$ cat src/rtl/tod_bcd_clock.sv
// 24 h BCD time-of-day counter with prescaled seconds, field adjust and day/night flag.
// Optional macro TOD_FAST_FWD_EN adds a fast_fwd input that advances time one second per clk in RUN.
module tod_bcd_clock #(
    parameter int unsigned TICKS_PER_SEC  = 100,
    parameter logic [7:0]  DAY_START_HR   = 8'h08,
    parameter logic [7:0]  NIGHT_START_HR = 8'h20
) (
    input  logic       clk,
    input  logic       rst,
    input  logic [1:0] adj_mode,
    input  logic       adj_inc,
`ifdef TOD_FAST_FWD_EN
    input  logic       fast_fwd,
`endif
    output logic [7:0] hour,
    output logic [7:0] min,
    output logic [7:0] sec,
    output logic       d_or_n,
    output logic       sec_tick,
    output logic       day_tick
);

    typedef enum logic [1:0] {
        RUN      = 2'b00,
        SET_HOUR = 2'b01,
        SET_MIN  = 2'b10,
        SET_SEC  = 2'b11
    } state_t;

    localparam logic [15:0] TERM_CNT = 16'(TICKS_PER_SEC - 1);

    state_t      state;
    logic [15:0] presc;
    logic [15:0] presc_nx;
    logic [7:0]  hour_nx;
    logic [7:0]  min_nx;
    logic [7:0]  sec_nx;
    logic        adv;
    logic        wrap_day;
    logic        fast;

`ifdef TOD_FAST_FWD_EN
    assign fast = fast_fwd;
`else
    assign fast = 1'b0;
`endif

    // Increment a two-digit BCD value, wrapping to 00 after max_v.
    function automatic logic [7:0] bcd_inc(input logic [7:0] v, input logic [7:0] max_v);
        if (v == max_v)
            return 8'h00;
        else if (v[3:0] == 4'd9)
            return {v[7:4] + 4'd1, 4'h0};
        else
            return {v[7:4], v[3:0] + 4'd1};
    endfunction

    always_comb begin
        hour_nx  = hour;
        min_nx   = min;
        sec_nx   = sec;
        presc_nx = presc;
        adv      = 1'b0;
        wrap_day = 1'b0;
        case (state)
            RUN: begin
                if (fast || presc == TERM_CNT) begin
                    adv      = 1'b1;
                    presc_nx = 16'd0;
                end else begin
                    presc_nx = presc + 16'd1;
                end
            end
            SET_HOUR: begin
                presc_nx = 16'd0;
                if (adj_inc) hour_nx = bcd_inc(hour, 8'h23);
            end
            SET_MIN: begin
                presc_nx = 16'd0;
                if (adj_inc) min_nx = bcd_inc(min, 8'h59);
            end
            SET_SEC: begin
                presc_nx = 16'd0;
                if (adj_inc) sec_nx = 8'h00;
            end
            default: presc_nx = 16'd0;
        endcase
        // Seconds ripple into minutes and hours only on a RUN-mode advance.
        if (adv) begin
            sec_nx = bcd_inc(sec, 8'h59);
            if (sec == 8'h59) begin
                min_nx = bcd_inc(min, 8'h59);
                if (min == 8'h59) begin
                    hour_nx  = bcd_inc(hour, 8'h23);
                    wrap_day = (hour == 8'h23);
                end
            end
        end
    end

    always_ff @(posedge clk) begin
        if (rst) begin
            state    <= RUN;
            presc    <= 16'd0;
            hour     <= 8'h00;
            min      <= 8'h00;
            sec      <= 8'h00;
            d_or_n   <= 1'b1;
            sec_tick <= 1'b0;
            day_tick <= 1'b0;
        end else begin
            state    <= state_t'(adj_mode);
            presc    <= presc_nx;
            hour     <= hour_nx;
            min      <= min_nx;
            sec      <= sec_nx;
            d_or_n   <= (hour_nx < DAY_START_HR) || (hour_nx >= NIGHT_START_HR);
            sec_tick <= adv;
            day_tick <= wrap_day;
        end
    end

endmodule

$ cat config.mk
export PLATFORM = ihp-sg13g2
export DESIGN_NAME = tod_bcd_clock
export DESIGN_NICKNAME = d
export VERILOG_FILES = /design/src/rtl/tod_bcd_clock.sv
export SDC_FILE = /design/constraint.sdc
export NUM_CORES = 1
export LEC_CHECK = 0
export BUFFER_PORTS_ARGS = -buffer_cell sg13g2_buf_4
export CAP_MARGIN = 20
export CORE_MARGIN = 20
export CORE_UTILIZATION = 41
export CTS_CLUSTER_DIAMETER = 150
export DETAILED_ROUTE_END_ITERATION = 10
export PLACE_DENSITY = 0.69
export SYNTH_ARGS = -nofsm -noshare
export SYNTH_HDL_FRONTEND = slang
export SYNTH_SLANG_ARGS = --single-unit
$ cat constraint.sdc
create_clock -name clk -period 1.7 [get_ports clk]
set_input_delay 0.34 -clock clk [delete_from_list [all_inputs] [get_ports clk]]
set_output_delay 0.34 -clock clk [all_outputs]
set_load 0.1 [all_outputs]
### Word-level counts from Yosys, hierarchy flattened

Index checks and enable logic that the tools add are counted.

* add/subtract/negate cells: 7
* bitwise gates (word level): 3
* mux-type cells: 22
* order comparisons: 2
* equality and inequality tests: 11
* reductions and logical operators: 8

Operators by type and width (number)
* 8-bit two-way mux: 18
* 16-bit one-hot mux with 2 select lines: 1
* 4-bit by 1-bit adder with 4-bit output (second input constant): 6
* 16-bit by 1-bit adder with 16-bit output (second input constant): 1
* 16-bit by 7-bit equality test with 1-bit output (second input constant): 1
* 8-bit by 7-bit equality test with 1-bit output (second input constant): 2
* 16-bit two-way mux: 1
* 4-bit equality test (second input constant): 3
* 8-bit by 6-bit equality test with 1-bit output (second input constant): 1
* 8-bit by 6-bit greater-or-equal comparator with 1-bit output (second input constant): 1
* 8-bit by 4-bit less-than comparator with 1-bit output (second input constant): 1
* 2-bit equality test (second input constant): 2
* 2-bit nonzero test: 2
* 4-bit OR reduction: 1
* 3-bit by 1-bit inequality test with 1-bit output (second input constant): 1
* 1-bit inverter: 3
* 3-bit AND reduction: 1
* 3-bit OR reduction: 1
* 2-bit by 1-bit equality test with 1-bit output (second input constant): 1
* 2-bit zero test: 1
* 1-bit two-way mux: 2
* 2-bit AND reduction: 1
* 1-bit logical OR: 1

* word-level logic and storage cells: 62
* register bits: 45
* output and inout port bits: 27

### Depth between registers and ports, before layout

Gate-level depths: netlist of the first run.

* depth in word-level cells: 10
* gate-level depth with buffers: 8

### Least setup slack after synthesis of the first run

No wires, ideal clock.

* path type: flip-flop to flip-flop
* from: register sec[3]
* to: register min[1]
* setup time: 122 ps
* data required time: 1578 ps
* arrival: 1453 ps
* buffers on the path: 1
* period minus slack after synthesis: 1575 ps
* cell stages (with the launch flop): 8
* setup slack: 125 ps
* cells stage by stage: dfrbpq_1 -> nor2b_1 -> nand4_1 -> or3_1 -> buf_4 -> a21oi_1 -> mux2_1 -> nor2_1

* longest elaborated chain between the ends: 3

RTL lines
* start, declared: line 17 `output logic [7:0] sec,`
* start signal, assigned: line 116 `sec <= sec_nx;`
* 8-bit by 7-bit equality test with 1-bit output: line 91 `if (sec == 8'h59) begin`
* 8-bit two-way mux: line 91
* 8-bit two-way mux: line 89 `if (adv) begin`
* end signal, assigned: line 115 `min <= min_nx;`
* end, declared: line 16 `output logic [7:0] min,`

Every way passes these cells.
A chain may end at the register's enable or synchronous reset.

### Final worst setup path of the first run

* from: register presc[2]
* to: register min[1]

* longest elaborated chain between the ends: 4

RTL lines
* start, declared: line 33 `logic [15:0] presc;`
* start signal, assigned: line 113 `presc <= presc_nx;`
* 16-bit by 7-bit equality test with 1-bit output: line 67 `if (fast || presc == TERM_CNT) begin`
* 1-bit two-way mux: line 67
* 1-bit two-way mux: line 65 `case (state)`
* 8-bit two-way mux: line 89

Every way passes these cells.

==> results of run 1 <==
[worst max path at each step]
stage	slack [ps]	end	from
global route	60	hour[4]	presc[2]
CTS	180	d_or_n	presc[2]
floorplan	120	min[1]	sec[3]
detailed placement	200	d_or_n	presc[2]
global placement	260	d_or_n	presc[2]
finish	210	min[1]	presc[2]
[per-stage QoR]
step	cells	area, um2	hold slack [ps]
finish	363	5380	261
global route	363	5380	242
CTS	363	5380	249
detailed placement	351	5240	333
global placement	351	5240	326
floorplan	320	4820	302
[Yosys cell counts, types with 6 or more instances]
library cell     number
sg13g2_nand4_1       11
sg13g2_nor2_1        35
sg13g2_dfrbpq_1      45
sg13g2_nor4_1        11
sg13g2_a21oi_1       13
sg13g2_o21ai_1       10
sg13g2_xnor2_1       12
sg13g2_inv_1         18
sg13g2_nand2_1       19
sg13g2_mux2_1         6
sg13g2_nand3_1       14
sg13g2_nor3_1         9
sg13g2_nor2b_1       11
sg13g2_nand2b_1       8
sg13g2_xor2_1         7
[state kept, by name, summed over array words and instances (netlist names)]
name / count
d_or_n: 1
day_tick: 1
hour: 8
min: 8
presc: 16
sec: 8
sec_tick: 1
state: 2
[critical path, stage by stage, from the launching register on]
cell,delay [ps]
sg13g2_dfrbpq_1,240
sg13g2_nor4_2,170
sg13g2_nand4_1,290
sg13g2_or3_1,300
sg13g2_a21oi_1,140
sg13g2_mux2_1,190
sg13g2_nor2_1,50
[metal layers]
metal   vias to the layer above  GRT usage, %
Metal1                     1119             -
Metal2                      860          13.5
Metal3                       21          7.82
Metal4                        0             0
Metal5                        -             0
[where the power goes]
group / total, mW / switching, mW / internal (mW)
logic: 0.0658 / 0.0465 / 0.0193
clock network: 0.434 / 0.234 / 0.200
registers: 1.44 / 0.00532 / 1.43
total: 1.94 / 0.286 / 1.65
[cell type report]
cell class / count / area [um2]
clock inverter: 3 / 16.3
clock buffer: 9 / 131
multi-input combinational: 203 / 2090
sequential: 45 / 2200
fill: 639 / 5300
inverter: 18 / 98.0
timing repair buffer: 40 / 517
tie: 45 / 327
[logic make-up (layout without fill, tap and decap cells)]
| group | count (synthesis) | in the layout | share of synthesized area [%] |
|---|---|---|---|
| multiplexers | 6 | 6 | 2.42 |
| XOR/XNOR | 19 | 19 | 6.12 |
| other | 1 | 45 | 0.161 |
| flip-flops | 45 | 45 | 49.0 |
| buffers and inverters | 27 | 70 | 4.47 |
| AO/OA/AOI/OAI | 33 | 33 | 7.45 |
| AND/OR/NAND/NOR | 145 | 145 | 30.4 |
==> flow_summary_export.csv, run 1 <==
group,metric,value,unit
run_status,result_of_the_run,"completed",
power_and_ir_drop,p_leak,351,nW
clock_tree,cts_resized,0,
grt,antenna_found_initial,0,
yosys,postSynthCellCount,276,
clock_tree,cts.clk_slew.worst_paths,50,ps
sta,layout_worst_path_cycle_share,87.8,%
grt,grtUsageTotal,5.15,%
floorplanning,chipHeight,145,um
critical_path,worstSetupPathType,"flip-flop to flip-flop",
grt,globalRoute.totalOverflow,0,
detailed_routing,totalWireLength,7470,um
critical_path,crit-reg2reg-launch,"presc[2]",
clock_tree,cts_made_buffers,9,
critical_path,r2r_slack,210,ps
clock_tree,h-tree-depth,3,
placed_design,io_buffers,31,
min_path,worstHoldPathCells,2,
critical_path,worst-r2r-cell-count,6,
clock_tree,ctsLongestPathBuffers,2,
sta,final.setup_skew,4.80,ps
clock_tree,tritoncts_clock_tree,"built",
yosys,yosys_register_bits,45,
yosys,yosys_most_used_dff,"sg13g2_dfrbpq_1",
sta,fmax,670,MHz
clock_tree,cts.sinks,45,
sta,rsz_0062_raised_after_global_routing,"no",
placed_design,place_worst_setup_slack,205,ps
yosys,mappedNetlistArea,4500,um2
clock_tree,hold_buffers,0,
floorplanning,floorplan.die.width,145,um
detailed_routing,detailroute.wirelength.metal4,70,um
yosys,synth_seq_area_share,49.0,%
critical_path,worst-path-max-fanout,7,
detailed_routing,ant_nets,0,
clock_tree,ctsRootBufferMaster,"sg13g2_buf_4",
critical_path,crit_path_end_kind,"flip-flop",
sta,hold_viol,0,
detailed_routing,wl_per_cell,20.6,um
power_and_ir_drop,post-layout-total-power,1.94,mW
floorplanning,dieArea,21000,um2
clock_tree,post_cts_setup_buffer_count,0,
critical_path,critical_path_required,1810,ps
yosys,synth.distinct_cells,33,
layout,final_util,50.4,%
min_path,worstHoldPathType,"primary input to flip-flop",
detailed_routing,dr_total_vias,2000,
sta,postLayoutSetupSlackWorst,208,ps
sta,drv_slew,0,
grt,number_of_global_route_vias_before_repair,2085,
sta,timing.setup.tns,0,ps
layout,area_growth,19.5,%
critical_path,worst_ep_arrival_time,1600,ps
sta,finalWorstPathRequiredPeriod,1490,ps
critical_path,critPathLaunchType,"flip-flop",
detailed_routing,firstDrtPassIters,4,
sta,slew-limit-headroom,87.7,%
power_and_ir_drop,p_per_area,360,nW/um2
floorplanning,row_count,27,
floorplanning,starting_utilization_of_the_core_area,42.2,%
power_and_ir_drop,peakVddDrop,5.09,mV
sta,pins_over_their_fanout_limit,0,
layout,layout-drive-gt1-share,13.5,%
clock_tree,insertion_delay,230,ps
yosys,synth_top_area_share,49.0,%
yosys,synth.area.top_cells,"sg13g2_dfrbpq_1 49%, sg13g2_nor2_1 5.6%, sg13g2_xnor2_1 3.9%",
grt,grt_first_pass_wirelength,12600,um
min_path,hold-path-endpoint,"state[0]",
critical_path,critical_path.reg2reg.endpoint,"min[1]",
min_path,worstHoldStart,"adj_mode[0]",
floorplanning,coreArea,10700,um2
run,drv_cap,0,
layout,nets,367,
detailed_routing,wirelength_metal2,4150,um
detailed_routing,top_layer_used,"Metal4",
sta,max_slew.worst_pin.slew,308,ps
detailed_routing,detailroute.wirelength.metal3,3240,um
detailed_routing,drcViolationCount,0,
floorplanning,nWellTaps,0,
floorplanning,boundaryPins,32,
yosys,synth-warning-count,1,
yosys,avgSynthCellArea,16.3,um2
detailed_routing,dr.first_iter.drc_count,138,
yosys,synth_top_area_cell,"sg13g2_dfrbpq_1",
detailed_routing,routed_via_density,5.51,
layout,antenna_diodes,0,
placed_design,dp_hpwl,5810,um
sta,setup-violations-final,0,
grt,grt_max_degree,9,
layout,final_cell_mix,"45 x sg13g2_dfrbpq_1, 45 x sg13g2_tiehi, 40 x sg13g2_buf_4",
placed_design,gpl.final_weighted_congestion,0.499,
No activity file was read; power rests on OpenSTA's default activity.
==> inputs of run 2 (changes only) <==
Settings changed: ABC_AREA set to 1, PLACE_DENSITY 0.69 to 0.7.
==> flow_summary_export.csv, run 2 <==
group,metric,value,unit
run_status,result_of_the_run,"completed",
detailed_routing,wl_per_cell,18.3,um
clock_tree,cts_made_buffers,9,
detailed_routing,ant_nets,0,
clock_tree,cts.clk_slew.worst_paths,50,ps
detailed_routing,routed_via_density,5.13,
clock_tree,ctsRootBufferMaster,"sg13g2_buf_4",
critical_path,crit_path_end_kind,"flip-flop",
power_and_ir_drop,clock_power_share,22.6,%
yosys,avgSynthCellArea,15.0,um2
detailed_routing,detailroute.wirelength.metal4,88,um
layout,nets,372,
sta,rsz_0062_raised_after_global_routing,"no",
run,drv_cap,0,
detailed_routing,dr_total_vias,1886,
critical_path,worst_ep_arrival_time,1620,ps
layout,antenna_diodes,0,
detailed_routing,detailroute.wirelength.metal3,3180,um
sta,final.setup_skew,5.96,ps
sta,hold_viol,0,
grt,number_of_global_route_vias_before_repair,1971,
floorplanning,nWellTaps,0,
critical_path,worstSetupStartpoint,"presc[0]",
clock_tree,insertion_delay,230,ps
yosys,yosys.cell_count.top_type,"sg13g2_nor2_1",
yosys,synth_top_area_cell,"sg13g2_dfrbpq_1",
yosys,postSynthCellCount,276,
layout,area_growth,23.0,%
detailed_routing,wirelength_metal2,3480,um
yosys,synth.area.top_cells,"sg13g2_dfrbpq_1 53%, sg13g2_nor2_1 9.3%, sg13g2_nand2_1 5.6%",
floorplanning,coreArea,9480,um2
critical_path,r2r_slack,190,ps
grt,globalRoute.totalOverflow,0,
power_and_ir_drop,total_switching_power,0.283,mW
layout,max_flop_register,"presc",
power_and_ir_drop,p_leak,293,nW
power_and_ir_drop,switch_share,14.6,%
detailed_routing,totalWireLength,6750,um
yosys,synth.distinct_cells,27,
critical_path,critical_path.reg2reg.endpoint,"presc[15]",
floorplanning,starting_utilization_of_the_core_area,43.7,%
critical_path,worst-r2r-cell-count,9,
sta,layout_worst_path_cycle_share,88.8,%
sta,setup-violations-final,0,
floorplanning,row_count,25,
layout,post-route-cell-area,5100,um2
layout,final_cell_mix,"53 x sg13g2_nor2_1, 45 x sg13g2_dfrbpq_1, 45 x sg13g2_tiehi",
power_and_ir_drop,share_seq_of_total_power,74.4,%
grt,grt_max_degree,9,
placed_design,dp_hpwl,5280,um
detailed_routing,dr.first_iter.drc_count,68,
critical_path,worstSetupPathType,"flip-flop to flip-flop",
yosys,synthTopCellsByCount,"53 x sg13g2_nor2_1, 45 x sg13g2_dfrbpq_1, 33 x sg13g2_inv_1, 32 x sg13g2_nand2_1, 25 x sg13g2_nor3_1",
clock_tree,hold_buffers,0,
sta,finalWorstPathRequiredPeriod,1510,ps
critical_path,worst-path-max-fanout,4,
floorplanning,chipHeight,141,um
yosys,yosys_most_used_dff,"sg13g2_dfrbpq_1",
placed_design,gpl.final_weighted_congestion,0.495,
power_and_ir_drop,p_int,1.65,mW
power_and_ir_drop,peakVddDrop,3.45,mV
sta,fmax,662,MHz
floorplanning,boundaryPins,32,
floorplanning,floorplan.die.width,141,um
layout,layout.cells.most_common,"sg13g2_nor2_1",
sta,timing.setup.tns,0,ps
power_and_ir_drop,p_per_area,379,nW/um2
detailed_routing,drcViolationCount,0,
grt,antenna_found_initial,0,
yosys,synth-warning-count,1,
min_path,worstHoldPathType,"primary input to flip-flop",
critical_path,endpoint,"presc[15]",
floorplanning,dieArea,19800,um2
layout,final_util,53.8,%
sta,drv_slew,0,
sta,pins_over_their_fanout_limit,0,
grt,grt_first_pass_wirelength,11200,um
clock_tree,h-tree-depth,3,
placed_design,placed_area,4940,um2
critical_path,critical_path_required,1810,ps
sta,slew-limit-headroom,88.4,%
yosys,synth_top_area_share,53.2,%
critical_path,critPathLaunchType,"flip-flop",
layout,layout-drive-gt1-share,16.3,%
sta,postLayoutSetupSlackWorst,190,ps
placed_design,io_buffers,31,
yosys,synth_seq_area_share,53.2,%
layout,number_of_flip_flops_under_the_largest_register_name,16,
placed_design,place_worst_setup_slack,192,ps
grt,grtUsageTotal,5.04,%
critical_path,crit-reg2reg-launch,"presc[0]",
detailed_routing,firstDrtPassIters,4,
clock_tree,cts.sinks,45,
sta,max_slew.worst_pin.slew,292,ps
yosys,yosys_register_bits,45,
clock_tree,tritoncts_clock_tree,"built",
clock_tree,ctsLongestPathBuffers,2,
power_and_ir_drop,power.combinational.fraction,3.1,%
yosys,mappedNetlistArea,4140,um2
[run 2: layout make-up]
class	instances	area (um2)
repair buffers	39	510
inverters	37	212
flip-flops and latches	45	2200
clock inverters	3	16.3
clock buffers	9	131
fillers	553	4380
multi-input cells	190	1700
tie cells	45	327
[run 2: worst min path at each step]
stage / startpoint / to / cells after the start
after floorplan: presc[0] / presc[0] / 1
after global placement: presc[0] / presc[0] / 1
after detailed placement: presc[0] / presc[0] / 1
after CTS: adj_mode[0] / state[0] / 2
after global routing: adj_mode[1] / state[1] / 2
final: adj_mode[0] / state[0] / 2
[run 2: power by group through the flow]
stage / logic, mW / clock network [mW] / registers, mW
finish: 0.0592 / 0.436 / 1.44
floorplan: 0.0326 / 0 / 1.46
CTS: 0.0583 / 0.453 / 1.44
global route: 0.0671 / 0.497 / 1.44
detailed placement: 0.0583 / 0 / 1.46
global placement: 0.0586 / 0 / 1.46
[run 2: per-stage QoR]
stage                     hold slack (ps)  cells  total power, mW
after floorplan                       259    320             1.50
after global placement                273    355             1.51
after detailed placement              274    355             1.51
after CTS                             251    367             1.95
after global routing                  235    368             2.00
final                                 258    368             1.93
[run 2: layer usage]
layer / part of all wire, % / GRT usage, %
Metal2: 52 / 12.1
Metal3: 47 / 8.49
Metal4: 1.3 / 0
Metal5: 0 / 0
[run 2: cell families after synthesis]
family,after synthesis,share of synthesized area [%]
XOR/XNOR,4,1.40
other,1,0.175
buffers and inverters,40,5.65
AND/OR/NAND/NOR,167,35.1
AO/OA/AOI/OAI,19,4.51
flip-flops,45,53.2
[run 2: what timing repair did]
item | 4_1_cts | 5_1_grt
setup buffers | 0 | 1
hold endpoints to repair | 0 | 0
setup endpoints to repair | 0 | 1
gates resized for setup | 0 | 0
[run 2: worst max-delay path, stage by stage, from the launching register on]
cell and delay (ps):
sg13g2_dfrbpq_1 210, sg13g2_nand2_2 100, sg13g2_nor3_2 130, sg13g2_nand4_1 210
sg13g2_nor3_2 160, sg13g2_nand4_1 210, sg13g2_nor3_2 160, sg13g2_and2_1 130
sg13g2_nor2_1 40, sg13g2_nor2_1 50
==> inputs of run 3 (changes only) <==
Settings changed: CORE_ASPECT_RATIO set to 2, CORE_UTILIZATION 41 to 40, PLACE_DENSITY 0.7 to 0.69.
==> flow_summary_export.csv, run 3 (synthesis gave the netlist of run 2 again) <==
group,metric,value,unit
clock_tree,cts.sinks,45,
critical_path,critical_path.reg2reg.endpoint,"d_or_n",
sta,setup-violations-final,0,
floorplanning,chipHeight,184,um
sta,layout_worst_path_cycle_share,89.0,%
grt,antenna_found_initial,0,
critical_path,crit_path_end_kind,"flip-flop",
power_and_ir_drop,p_leak,320,nW
critical_path,critical_path.cell_chain,"nor2b_1 > nor2b_1 > nor2b_2 > nand3_1 > nand2_2 > nand3_1 > nand2_1 > nor2_1 > a21oi_1 > nand2_1",
clock_tree,tritoncts_clock_tree,"built",
critical_path,worstSetupStartpoint,"sec[0]",
grt,grtUsageTotal,5.31,%
floorplanning,floorplan.die.width,112,um
critical_path,worst_ep_arrival_time,1560,ps
detailed_routing,dr_total_vias,1983,
sta,pins_over_their_fanout_limit,0,
sta,finalWorstPathRequiredPeriod,1510,ps
detailed_routing,dr.first_iter.drc_count,117,
critical_path,cpMaxStageDelayCell,"sg13g2_dfrbpq_1",
grt,globalRoute.totalOverflow,0,
floorplanning,starting_utilization_of_the_core_area,41.4,%
clock_tree,cts.clk_slew.worst_paths,30,ps
critical_path,critical_path.n_buffers_inverters,0,
detailed_routing,ant_nets,0,
clock_tree,cts_made_buffers,9,
critical_path,critical_path_required,1750,ps
sta,max_slew.worst_pin.slew,314,ps
layout,area_growth,24.6,%
power_and_ir_drop,post-layout-total-power,2.16,mW
sta,final.setup_skew,4.43,ps
placed_design,dp_hpwl,5970,um
sta,fmax,661,MHz
min_path,worstHoldPathCells,1,
detailed_routing,wl_per_cell,19.9,um
critical_path,worstSetupPathDepth,10,
grt,grt_max_degree,9,
grt,number_of_global_route_vias_before_repair,1929,
layout,final_cell_mix,"53 x sg13g2_nor2_1, 45 x sg13g2_dfrbpq_1, 45 x sg13g2_tiehi",
sta,hold_viol,0,
critical_path,crit-reg2reg-launch,"sec[0]",
run_status,result_of_the_run,"completed",
detailed_routing,drcViolationCount,0,
layout,number_of_flip_flops_under_the_largest_register_name,16,
critical_path,critPathLaunchType,"flip-flop",
power_and_ir_drop,p_per_area,419,nW/um2
critical_path,critPathTopFamily,"simple AND/OR/NAND/NOR gates",
floorplanning,coreArea,10000,um2
floorplanning,boundaryPins,32,
grt,grt_first_pass_wirelength,11800,um
sta,drv_slew,0,
clock_tree,ctsRootBufferMaster,"sg13g2_buf_8",
floorplanning,row_count,37,
critical_path,r2r_slack,190,ps
detailed_routing,totalWireLength,7290,um
sta,slew-limit-headroom,87.5,%
min_path,worstHoldPathType,"flip-flop to flip-flop",
clock_tree,post_cts_setup_buffer_count,0,
power_and_ir_drop,peakVddDrop,21.8,mV
placed_design,io_buffers,31,
clock_tree,insertion_delay,170,ps
clock_tree,ctsLongestPathBuffers,2,
min_path,hold-path-endpoint,"presc[0]",
sta,timing.setup.tns,0,ps
min_path,worstHoldStart,"presc[0]",
layout,nets,370,
floorplanning,dieArea,20600,um2
placed_design,gpl.final_weighted_congestion,0.474,
critical_path,worst-r2r-cell-count,10,
clock_tree,cts_resized,0,
critical_path,worst-path-max-fanout,7,
sta,rsz_0062_raised_after_global_routing,"no",
critical_path,worstSetupPathType,"flip-flop to flip-flop",
layout,layout.cells.most_common,"sg13g2_nor2_1",
placed_design,numPlacedInstances,354,
clock_tree,hold_buffers,0,
run,drv_cap,0,
layout,max_flop_register,"presc",
clock_tree,h-tree-depth,3,
layout,layout-drive-gt1-share,16.4,%
detailed_routing,firstDrtPassIters,4,
layout,fin_cells,366,
critical_path,timing.critical_path.slowest_cell_delay,230,ps
detailed_routing,routed_via_density,5.42,
layout,antenna_diodes,0,
floorplanning,nWellTaps,0,
run 3: routing by layer:
| layer | GRT usage [%] | routed length [um] | vias to the layer above |
|---|---|---|---|
| Metal5 | 0 | 0 | - |
| Metal2 | 15.9 | 4630 | 874 |
| Metal1 | - | - | 1078 |
| Metal3 | 6.51 | 2550 | 31 |
| Metal4 | 0 | 112 | 0 |
run 3: worst max path at each step:
stage | slack, ps | to
2_1_floorplan | 20 | d_or_n
3_3_place_gp | 210 | d_or_n
3_5_place_dp | 200 | d_or_n
4_1_cts | 180 | d_or_n
5_1_grt | 4 | d_or_n
6_report | 190 | d_or_n
run 3: layout make-up:
cell class / instances / area, um2
clock inverters: 3 / 16.3
flip-flops and latches: 45 / 2200
fillers: 611 / 4840
repair buffers: 37 / 495
inverters: 37 / 212
multi-input cells: 190 / 1700
clock buffers: 9 / 212
tie cells: 45 / 327
run 3: power by group:
group	switching (mW)	internal, mW
logic	0.0437	0.0167
registers	0.00494	1.44
clock network	0.263	0.394
run 3: metrics by stage:
| step | instance area (um2) | hold slack [ps] | setup WS (ps) | util (%) |
|---|---|---|---|---|
| floorplan | 4460 | 259 | 19.6 | - |
| global placement | 4940 | 270 | 208 | 49.4 |
| detailed placement | 4940 | 284 | 197 | 49.4 |
| CTS | 5170 | 294 | 183 | 51.6 |
| global route | 5170 | 310 | 4.04 | 51.6 |
| finish | 5170 | 293 | 187 | 51.6 |
